$ cat config.mk
export PLATFORM = asap7
export DESIGN_NAME = serial_add_seq_flat
export DESIGN_NICKNAME = d
export VERILOG_FILES = /design/src/rtl/serial_add_seq_if.sv /design/src/rtl/serial_add_seq.sv /design/src/flat_wrapper.sv
export SDC_FILE = /design/constraint.sdc
export NUM_CORES = 1
export LEC_CHECK = 0
export ABC_AREA = 1
export BUFFER_PORTS_ARGS = -buffer_cell BUFx2_ASAP7_75t_R
export CORE_MARGIN = 1.5
export CORE_UTILIZATION = 51
export CORNER = WC
export DETAILED_ROUTE_END_ITERATION = 6
export PLACE_DENSITY_LB_ADDON = 0.3
export SYNTH_ARGS = -nofsm -noshare
export SYNTH_HDL_FRONTEND = slang
export SYNTH_SLANG_ARGS = --single-unit
$ cat constraint.sdc
# times in ps, capacitances in fF
create_clock -name clk -period 450 [get_ports clk]
set_input_delay 0 -clock clk [delete_from_list [all_inputs] [get_ports clk]]
set_output_delay 0 -clock clk [all_outputs]
set_load 1 [all_outputs]
$ cat src/rtl/serial_add_seq_if.sv
// Operand and result handshake bundle for the bit-serial add sequencer.
// The master drives operands and consumes results; the slave is the sequencer.
interface serial_add_seq_if #(
    parameter int WIDTH = 8
);
    logic             in_valid;
    logic             in_ready;
    logic [WIDTH-1:0] in_a;
    logic [WIDTH-1:0] in_b;
    logic             in_ci;
    logic             out_valid;
    logic             out_ready;
    logic [WIDTH-1:0] out_sum;
    logic             out_co;

    modport master (
        output in_valid, in_a, in_b, in_ci, out_ready,
        input  in_ready, out_valid, out_sum, out_co
    );

    modport slave (
        input  in_valid, in_a, in_b, in_ci, out_ready,
        output in_ready, out_valid, out_sum, out_co
    );
endinterface

$ cat src/rtl/serial_add_seq.sv
// Bit-serial add sequencer: streams two operands LSB-first through an external
// 1-bit full adder and returns the collected sum and final carry.
module serial_add_seq #(
    parameter int WIDTH = 8,
    parameter int CNT_W = $clog2(WIDTH) + 1
) (
    input  logic                  clk,
    input  logic                  rst,
    serial_add_seq_if.slave       bus,
    output logic                  fa_a_o,
    output logic                  fa_b_o,
    output logic                  fa_ci_o,
    input  logic                  fa_sum_i,
    input  logic                  fa_co_i
);
    typedef enum logic [1:0] {
        ST_IDLE = 2'd0,
        ST_RUN  = 2'd1,
        ST_DONE = 2'd2
    } state_t;

    localparam logic [CNT_W-1:0] LAST_CNT = CNT_W'(WIDTH - 1);

    state_t           state_q;
    logic [WIDTH-1:0] a_sh_q;
    logic [WIDTH-1:0] b_sh_q;
    logic [WIDTH-1:0] sum_sh_q;
    logic [WIDTH-1:0] sum_sh_d;
    logic             carry_q;
    logic [CNT_W-1:0] cnt_q;
    logic             in_ready_q;
    logic             out_valid_q;
    logic [WIDTH-1:0] out_sum_q;
    logic             out_co_q;

    // Next sum shadow: incoming adder bit enters at the MSB (also correct for WIDTH=1).
    always_comb begin
        sum_sh_d            = sum_sh_q >> 1;
        sum_sh_d[WIDTH-1]   = fa_sum_i;
    end

    // Sequencer FSM with registered handshake outputs.
    always_ff @(posedge clk or posedge rst) begin
        if (rst) begin
            state_q     <= ST_IDLE;
            a_sh_q      <= '0;
            b_sh_q      <= '0;
            sum_sh_q    <= '0;
            carry_q     <= 1'b0;
            cnt_q       <= '0;
            in_ready_q  <= 1'b1;
            out_valid_q <= 1'b0;
            out_sum_q   <= '0;
            out_co_q    <= 1'b0;
        end else begin
            case (state_q)
                ST_IDLE: begin
                    if (bus.in_valid) begin
                        a_sh_q     <= bus.in_a;
                        b_sh_q     <= bus.in_b;
                        carry_q    <= bus.in_ci;
                        sum_sh_q   <= '0;
                        cnt_q      <= '0;
                        in_ready_q <= 1'b0;
                        state_q    <= ST_RUN;
                    end
                end
                ST_RUN: begin
                    sum_sh_q <= sum_sh_d;
                    carry_q  <= fa_co_i;
                    a_sh_q   <= a_sh_q >> 1;
                    b_sh_q   <= b_sh_q >> 1;
                    cnt_q    <= cnt_q + CNT_W'(1);
                    if (cnt_q == LAST_CNT) begin
                        // Result is captured straight from the final adder cycle.
                        out_valid_q <= 1'b1;
                        out_sum_q   <= sum_sh_d;
                        out_co_q    <= fa_co_i;
                        state_q     <= ST_DONE;
                    end
                end
                ST_DONE: begin
                    if (bus.out_ready) begin
                        out_valid_q <= 1'b0;
                        out_sum_q   <= '0;
                        out_co_q    <= 1'b0;
                        in_ready_q  <= 1'b1;
                        state_q     <= ST_IDLE;
                    end
                end
                default: begin
                    state_q     <= ST_IDLE;
                    in_ready_q  <= 1'b1;
                    out_valid_q <= 1'b0;
                    out_sum_q   <= '0;
                    out_co_q    <= 1'b0;
                end
            endcase
        end
    end

    assign fa_a_o        = (state_q == ST_RUN) ? a_sh_q[0] : 1'b0;
    assign fa_b_o        = (state_q == ST_RUN) ? b_sh_q[0] : 1'b0;
    assign fa_ci_o       = (state_q == ST_RUN) ? carry_q   : 1'b0;
    assign bus.in_ready  = in_ready_q;
    assign bus.out_valid = out_valid_q;
    assign bus.out_sum   = out_sum_q;
    assign bus.out_co    = out_co_q;
endmodule

$ cat src/flat_wrapper.sv
// flat-port wrapper written by rule: the top's interface ports become plain ports
module serial_add_seq_flat 
#(
    parameter int WIDTH = 8,
    parameter int CNT_W = $clog2(WIDTH) + 1
)
  (clk, rst, fa_a_o, fa_b_o, fa_ci_o, fa_sum_i, fa_co_i, bus_in_valid, bus_in_a, bus_in_b, bus_in_ci, bus_out_ready, bus_in_ready, bus_out_valid, bus_out_sum, bus_out_co);
  serial_add_seq_if #(.WIDTH(WIDTH)) bus_i ();
  input  logic clk;
  input  logic rst;
  output logic fa_a_o;
  output logic fa_b_o;
  output logic fa_ci_o;
  input  logic fa_sum_i;
  input  logic fa_co_i;
  input wire logic [$bits(bus_i.in_valid)-1:0] bus_in_valid;
  input wire logic [$bits(bus_i.in_a)-1:0] bus_in_a;
  input wire logic [$bits(bus_i.in_b)-1:0] bus_in_b;
  input wire logic [$bits(bus_i.in_ci)-1:0] bus_in_ci;
  input wire logic [$bits(bus_i.out_ready)-1:0] bus_out_ready;
  output wire logic [$bits(bus_i.in_ready)-1:0] bus_in_ready;
  output wire logic [$bits(bus_i.out_valid)-1:0] bus_out_valid;
  output wire logic [$bits(bus_i.out_sum)-1:0] bus_out_sum;
  output wire logic [$bits(bus_i.out_co)-1:0] bus_out_co;
  assign bus_i.in_valid = bus_in_valid;
  assign bus_i.in_a = bus_in_a;
  assign bus_i.in_b = bus_in_b;
  assign bus_i.in_ci = bus_in_ci;
  assign bus_i.out_ready = bus_out_ready;
  assign bus_in_ready = bus_i.in_ready;
  assign bus_out_valid = bus_i.out_valid;
  assign bus_out_sum = bus_i.out_sum;
  assign bus_out_co = bus_i.out_co;
  serial_add_seq #(.WIDTH(WIDTH), .CNT_W(CNT_W)) u_core (.clk(clk), .rst(rst), .bus(bus_i), .fa_a_o(fa_a_o), .fa_b_o(fa_b_o), .fa_ci_o(fa_ci_o), .fa_sum_i(fa_sum_i), .fa_co_i(fa_co_i));
endmodule
# ---- Yosys cells after proc, flatten, opt, wreduce, memory -nomap -nowiden
# Index checks and enable logic that the tools add are counted.
# W data, S select, Z words.
dict set report op_classes {
  add_sub_neg 1
  eq_ne 6
  n_mux 28
  n_bitwise 2
  n_reduce_logical 6
}
# cell n
set ops {}
lappend ops {{$pmux W8 S2} 3}
lappend ops {{$mux W8} 5}
lappend ops {{$pmux W8 S3} 1}
lappend ops {{$mux W1} 9}
lappend ops {{$pmux W1 S3} 3}
lappend ops {{$reduce_and A3 Y1} 3}
lappend ops {{$pmux W4 S2} 1}
lappend ops {{$mux W2} 3}
lappend ops {{$pmux W2 S3} 1}
lappend ops {{$add A4 B1 Y4 const B} 1}
lappend ops {{$eq A4 B3 Y1 const B} 1}
lappend ops {{$mux W4} 1}
lappend ops {{$ne A2 B2 Y1 const B} 2}
lappend ops {{$eq A2 B1 Y1 const B} 1}
lappend ops {{$eq A2 B2 Y1 const B} 1}
lappend ops {{$logic_not A2 Y1} 1}
lappend ops {{$ne A2 B1 Y1 const B} 1}
lappend ops {{$not A1 Y1} 2}
lappend ops {{$pmux W1 S2} 1}
lappend ops {{$reduce_and A2 Y1} 1}
lappend ops {{$reduce_bool A2 Y1} 1}
dict set report word_totals {
  ff_bits 42
  in_bits 23
  word_cells 53
}

# ---- Longest topological paths before layout
# Gate-level depths: netlist of run 1.
dict set report logic_depth {
  word_depth 3
  mapped_depth 7
  ltp_nobuf 6
}

# ---- Worst setup path after synthesis of run 1
# OpenSTA, ideal clock, no wires.
dict set report synth_timing {
  kind {register to register}
  start {reg u_core.state_q[0]}
  end {reg u_core.out_co_q (netlist: u_core.bus.out_co)}
  t_arrival_ps 301.1
  path_slack_ps 110.3
  stages_incl_launch_ff 7
  n_path_buf 1
  synth_period_minus_slack_ps 339.7
  path_cell_list {DFFASRHQNx1 INVx2 BUFx6f NAND2x2 AOI21x1 NOR3x2 OAI21x1}
}
dict set report synth_between {
  elab_chain_len 3
}
# element line
set synth_lines {}
lappend synth_lines {{from (decl)} serial_add_seq.sv:24} ;# state_t state_q;
lappend synth_lines {{from (signal assigned)} serial_add_seq.sv:45} ;# state_q <= ST_IDLE;
lappend synth_lines {{from (signal assigned)} serial_add_seq.sv:65} ;# state_q <= ST_RUN;
lappend synth_lines {{from (signal assigned)} serial_add_seq.sv:79} ;# state_q <= ST_DONE;
lappend synth_lines {{$eq A2 B1 Y1 (tied with other cells)} serial_add_seq.sv:56} ;# case (state_q)
lappend synth_lines {{$ne A2 B1 Y1 (no line) (tied with other cells)} n/a}
lappend synth_lines {{$reduce_and A3 Y1 (no line)} n/a}
lappend synth_lines {{to (signal assigned)} serial_add_seq.sv:78} ;# out_co_q <= fa_co_i;
lappend synth_lines {{to (decl)} serial_add_seq.sv:34} ;# logic out_co_q;
# Parallel ways exist; a longest one is shown, timed or not.
# A chain may end at the register's enable or synchronous reset.

# ---- Worst setup path in the final report of run 1
dict set report layout_timing {
  start {reg u_core.state_q[0]}
  end {reg u_core.out_sum_q[7] (netlist: u_core.bus.out_sum[7])}
}
dict set report layout_between {
  elab_chain_len 3
}
# element line
set layout_lines {}
lappend layout_lines {{$eq A2 B1 Y1 (tied with other cells)} serial_add_seq.sv:56}
lappend layout_lines {{$ne A2 B1 Y1 (no line) (tied with other cells)} n/a}
lappend layout_lines {{$reduce_and A3 Y1 (no line)} n/a}
lappend layout_lines {{to (signal assigned)} serial_add_seq.sv:77} ;# out_sum_q <= sum_sh_d;
lappend layout_lines {{to (decl)} serial_add_seq.sv:33} ;# logic [WIDTH-1:0] out_sum_q;
# Parallel ways exist; a longest one is shown, timed or not.

==> flow_summary.ini, run 1 <==
[worst_setup_path]
crit_type = reg -> reg
worstPathArrival_ps = 484
required_ps = 531
startpoint_type = register
end_kind = register
worstPathMaxFanout = 24

[timing]
fin_tns_setup_ps = 0
period_share_pct = 89.38
min_period_ps = 402.2
worst_clock_skew_ps = 9.338
fin_ws_ps = 47.78
relSlewSlack_pct = 30.31
finalHoldViolations = 0
fmax_ghz = 2.486
worst_slew_pin_slew_ps = 223.0
setup_viol = 0
slew_violations = 0
hold_slack_ps = 5.012
rsz0062_at_grt = no

[global_routing]
grt_overflow = 0
grt_pass1_vias = 2102
grt_usage_pct = 5.848
grt_max_degree = 34
grt_pass1_wl_um = 926
grt_use_m4_pct = 2.194
busiest_layer = M2
m3_usage_pct = 11.17
use_m2_pct = 13.13

[detailed_routing]
antenna_left = 0
drt-total-wl_um = 540
vias = 2269
drc = 0
first_iter_violations = 54
vias_per_cell = 5.715
routedWlPerCell_um = 1.360
drt_first_pass_iters = 4

[synthesis]
ys_types = 26
synth_cells = 207
ys_seq_area_share_pct = 49.42
yosys_warnings = 1
ys_ff_latch = 41
syn_area_um2 = 31.45
syn_area_per_cell_um2 = 0.1519

[clock_network]
htreeDepth = 2
numClockSinks = 41
clock_latency_ps = 81
cts_tree = done
cts.reportedPaths.clkPinSlew_ps = 64
clk_path_buf_depth = 2
cts_buffers = 5
cts_root_buffer = BUFx2

[outcome]
outcome = finished clean

[pwr]
ir_drop_uv = 3279
power_density_nw_per_um2 = 9630
p_leak_nw = 380.6
power.total_mw = 0.4001

[finish]
final_util_pct = 70.20
fin_nets = 363
layout-drive-gt1-share_pct = 35.48
instances_no_fill = 397
fill_cells = 336
syn2layout_area_growth_pct = 32.13
n_antenna_cell = 0
final_area_um2 = 41.55

[place]
dpl_cell_area_um2 = 36.25
port_buffers = 36
post-place-ws_ps = 38.02
post-dp-hpwl_um = 368
dp_cells = 326
place_congestion = 0.4954

[floorplan]
fp.coreArea_um2 = 59.19
die_w_um = 10.85
start_util_pct = 53.13
rows = 28
io_pins = 37
die_height_um = 10.85
dieArea_um2 = 117.8

[run]
drv_cap = 0

[min_path]
hp-class = in -> reg
## synthesized netlist by cell type
cell type    instances  area, µm²
INVx4                1    0.08748
AO32x1               8     0.9331
BUFx2               10     0.7290
AO22x1               1     0.1312
NOR3x2               1     0.2916
OAI21x1             13      1.516
OR3x1                1    0.08748
BUFx4f               1     0.1166
INVx1               40      1.750
AND3x1               4     0.3499
AND2x2               1    0.08748
BUFx6f               2     0.2916
INVx2                1    0.05832
BUFx12f              1     0.2624
AOI22x1             15      2.187
AO21x1               5     0.4374
NOR2x1               9     0.7873
DFFASRHQNx1         41      15.54
NAND2x2              1     0.1458
BUFx3                4     0.3499
AOI21x1             17      1.983
OA21x2               2     0.2041
TIEHIx1              1    0.04374
NAND3x1              9      1.443
NAND2x1             17      1.487
NOR2x2               1     0.1458
## where the power goes
part           total (mW)  internal, mW  leakage [nW]  switching, mW
clock network      0.0452        0.0178          11.1         0.0274
registers           0.152         0.128          90.1         0.0237
logic               0.203        0.0858           279          0.117
total               0.400         0.232           381          0.168
## placed cells by master, fill, tap and decap left out, drive strengths merged
master,Yosys,routed
BUF,18,110
NAND3,9,9
AND3,4,4
NAND2,18,18
AOI21,17,17
AO21,5,5
AOI22,15,15
OR3,1,1
NOR2,10,10
NOR3,1,1
OAI21,13,13
DFFASRHQN,41,41
OA21,2,2
TIEHI,1,41
AO22,1,1
INV,42,44
AO32,8,8
AND2,1,1
## routing by layer
metal / vias up / wire, µm
M7: - / 0
M6: 0 / 0
M5: 0 / 23
M4: 22 / 48
M3: 127 / 262
M2: 1229 / 205
M1: 891 / -
## worst max-delay path, stage by stage, from the launching register on
cell and delay [ps]:
DFFASRHQNx1 125, INVx2 53, NAND2x2 24, BUFx2 44, INVx4 50, OAI21x1 46
NAND3x1 35, OAI21x1 20
## flip-flops by register name, indices dropped and copies added, names as in the netlist
register	cells
u_core.sum_sh_q	7
u_core.bus.out_valid	1
u_core.bus.in_ready	1
u_core.bus.out_sum	8
u_core.cnt_q	4
u_core.a_sh_q	8
u_core.bus.out_co	1
u_core.carry_q	1
u_core.b_sh_q	8
u_core.state_q	2
## cell families (layout without fill, tap and decap cells)
logic type	after synthesis	count (layout)	share of synthesized area [%]
other	1	41	0.1391
buffers and inverters	60	154	11.59
DFF	41	41	49.42
and+or+nand+nor	44	44	15.35
AOI/OAI and AO/OA	61	61	23.50
## final timing paths
path                                        from                    end  slack (ps)  cells past startpoint
min                                      fa_co_i      u_core.bus.out_co           5                      5
max in group asynchronous                    rst        u_core.cnt_q[1]         285                      5
min reg2reg                u_core.bus.out_sum[6]  u_core.bus.out_sum[6]          80                      1
min in group asynchronous                    rst  u_core.bus.out_sum[7]          16                      4
max reg2reg                    u_core.state_q[0]  u_core.bus.out_sum[7]          48                      7
max                            u_core.state_q[0]  u_core.bus.out_sum[7]          48                      7
## area by class of cell
| type | instances | area (µm²) | share of cell area, % |
|---|---|---|---|
| clock buffer | 6 | 0.5686 | 1.368 |
| tie | 41 | 1.793 | 4.316 |
| multi-input combinational | 105 | 12.22 | 29.40 |
| sequential | 41 | 15.54 | 37.40 |
| timing repair buffer | 104 | 7.742 | 18.63 |
| tap | 56 | 1.633 | 3.930 |
| inverter | 42 | 1.910 | 4.596 |
| clock inverter | 2 | 0.1458 | 0.3509 |
## repair_timing
item / CTS / global route
setup buffers: 2 / 0
endpoints found under the hold margin: 62 / 1
gates resized for setup: 0 / 0
endpoints found under the setup margin: 3 / 0
hold buffers: 60 / 1
Note: power is estimated with default switching activity, not from simulation.
==> run 2, diff against run 1 <==
--- a/config.mk
+++ b/config.mk
@@ -5,7 +5,7 @@
 export SDC_FILE = /design/constraint.sdc
 export NUM_CORES = 1
 export LEC_CHECK = 0
-export ABC_AREA = 1
+export ABC_AREA = 0
 export BUFFER_PORTS_ARGS = -buffer_cell BUFx2_ASAP7_75t_R
 export CORE_MARGIN = 1.5
 export CORE_UTILIZATION = 51
==> run 2 against run 1 <==
Against the previous run: first-iteration DRC count up 37%; register-to-register slack better by 25 ps; highest routed layer unchanged; critical endpoint is now fa_ci_o; cell count down 3.8%.
==> flow_summary.ini, run 2 <==
[synthesis]
synth_cells = 199
yosys_warnings = 1
syn_area_um2 = 29.90
ys_types = 27
syn_area_per_cell_um2 = 0.1503
synth.most_common_cell = DFFASRHQNx1
synth_area_leader_cell = DFFASRHQNx1
synth_commonest_cells = 41 x DFFASRHQNx1, 34 x INVx1, 21 x OR3x1, 13 x AOI21x1, 13 x OA211x2
yosysTopAreaCellShare_pct = 51.97
ys_ff_latch = 41
synthTopCellsByArea = DFFASRHQNx1 52%, OR3x1 6.1%, AOI21x1 5.1%
async_flop_share_pct = 100.0
ys_seq_area_share_pct = 51.97
dominantRegCellSynth = DFFASRHQNx1

[clock_network]
htreeDepth = 2
cts_buffers = 5
clk_path_buf_depth = 2
ctsResizeCount = 0
numClockSinks = 41
clock_latency_ps = 81
cts.reportedPaths.clkPinSlew_ps = 62
cts_tree = done
cts_root_buffer = BUFx2

[timing]
relSlewSlack_pct = 49.36
fin_tns_setup_ps = 0
min_period_ps = 412.0
period_share_pct = 91.57
slew_violations = 0
finalHoldViolations = 0
fmax_ghz = 2.427
worst_slew_pin_slew_ps = 162.0
rsz0062_at_grt = no
worst_clock_skew_ps = 9.110
setup_viol = 0

[pwr]
p_int_mw = 0.2485
power_switching_mw = 0.1540
swShare_pct = 38.22
power_frac_comb_pct = 47.5
p_clk_share_pct = 11.4
power_frac_seq_pct = 41.2
ir_drop_uv = 2980
power_density_nw_per_um2 = 10150
p_leak_nw = 355.1

[place]
port_buffers = 36
post-dp-hpwl_um = 416.2
dp_cells = 323
place_congestion = 0.5085

[min_path]
hp-class = in -> reg
worstHoldStart = bus_in_b[5]

[worst_setup_path]
startpoint_type = register
cp.depth = 5
reg2reg_slack_ps = 73
worstPathMaxFanout = 8
worstPathArrival_ps = 412
path_cells = BUFx2, NAND2x1, BUFx2, NOR2x1, BUFx2
crit_end = fa_ci_o
slowest_stage = DFFASRHQNx1
crit_path_start = u_core.state_q[1]
crit_type = reg -> out
path_common_cell = BUFx2
timing.rr.start = u_core.state_q[1]
required_ps = 450
crit_family = buffers and inverters
crit_buf_inv = 3
slowest_delay_ps = 106
end_kind = output pin
regToRegEndpoint = u_core.b_sh_q[0]
r2r_cells = 5

[detailed_routing]
first_iter_violations = 74
drt_first_pass_iters = 2
routedWlPerCell_um = 1.607
vias = 2398
drt-total-wl_um = 614
antenna_left = 0
vias_per_cell = 6.277
drc = 0

[global_routing]
grt_overflow = 0
grt_pass1_wl_um = 995
grt_pass1_vias = 2206
grt_usage_pct = 6.843
grt_max_degree = 25

[floorplan]
io_pins = 37
die_height_um = 10.66
die_w_um = 10.66
start_util_pct = 53.88
rows = 27
dieArea_um2 = 113.6
fp.coreArea_um2 = 55.51

[finish]
n_antenna_cell = 0
fin_nets = 350
syn2layout_area_growth_pct = 32.71
instances_no_fill = 382
layout-drive-gt1-share_pct = 39.33
final_common_cell = BUFx2
final_util_pct = 71.50
final_cell_mix = 99 x BUFx2, 41 x DFFASRHQNx1, 41 x TIEHIx1

[outcome]
outcome = finished clean

[run]
drv_cap = 0
-- run 2: changes by cell type after synthesis, sizes merged, moves of 5 or more --
cell | previous run | this run
AO22 | 1 | 6
AO32 | 8 | 3
AOI22 | 15 | 1
BUF | 18 | 13
INV | 42 | 36
NAND2 | 18 | 6
NAND3 | 9 | 0
NOR2 | 10 | 4
OA211 | 0 | 13
OAI22 | 0 | 6
OR3 | 1 | 21
-- run 2: cells by family (layout without fill, tap and decap cells) --
family / Yosys count / in the layout / share of synthesized area, %
AND/OR/NAND/NOR: 42 / 42 / 13.02
AO/OA/AOI/OAI: 66 / 66 / 25.65
other: 1 / 41 / 0.1463
flip-flops: 41 / 41 / 51.97
buffers and inverters: 49 / 138 / 9.215
-- run 2: cell type report --
class	instances	area, µm²
Fill cell	306	15.82
Timing Repair Buffer	94	6.853
Multi-Input combinational cell	108	11.56
Clock inverter	2	0.1458
Tap cell	54	1.575
Inverter	36	1.648
Sequential cell	41	15.54
Tie cell	41	1.793
Clock buffer	6	0.5686
-- run 2: worst min-delay path, delay by kind of cell --
| kind | cells | cell delay, ps |
|---|---|---|
| AO/OA/AOI/OAI | 2 | 57 |
| buffers and inverters | 3 | 76 |
-- run 2: repair_timing --
item / CTS / global route
hold buffers: 48 / 2
endpoints found under the setup margin: 3 / 0
hold endpoints to repair: 57 / 2
setup buffers: 1 / 0
-- run 2: worst min-delay path by stage --
stage / end / slack [ps] / cells after the start
floorplan: u_core.a_sh_q[0] / 35 / 3
finish: u_core.b_sh_q[5] / 18 / 5
CTS: u_core.bus.in_ready / 2 / 5
global route: u_core.b_sh_q[5] / 14 / 5
global placement: u_core.bus.out_co / 44 / 2
detailed placement: u_core.bus.out_sum[7] / 44 / 2
-- run 2: metal layers --
layer,GRT usage (%),wire length [µm],vias up
M7,0,0,-
M6,0,0,0
M5,2.742,36,0
M4,2.043,63,34
M3,14.39,318,196
M2,14.13,196,1279
M1,-,-,889
-- run 2: power groups by stage --
stage	clock [mW]	combinational (mW)	sequential [mW]
floorplan	0	0.158	0.164
global placement	0	0.180	0.168
detailed placement	0	0.183	0.169
CTS	0.0462	0.191	0.166
global route	0.0481	0.201	0.168
finish	0.0458	0.191	0.166
-- run 2: metrics by stage --
stage          power, mW  hold slack, ps  worst slack, ps  area (µm²)
5_1_grt           0.4175           14.15            19.63       39.69
6_report          0.4029           18.06            37.95       39.69
3_5_place_dp      0.3514           44.15            84.28       35.25
2_1_floorplan     0.3225           35.42            114.1       31.65
4_1_cts           0.4025           2.089            38.18       39.54
3_3_place_gp      0.3479           44.06            91.63       35.25
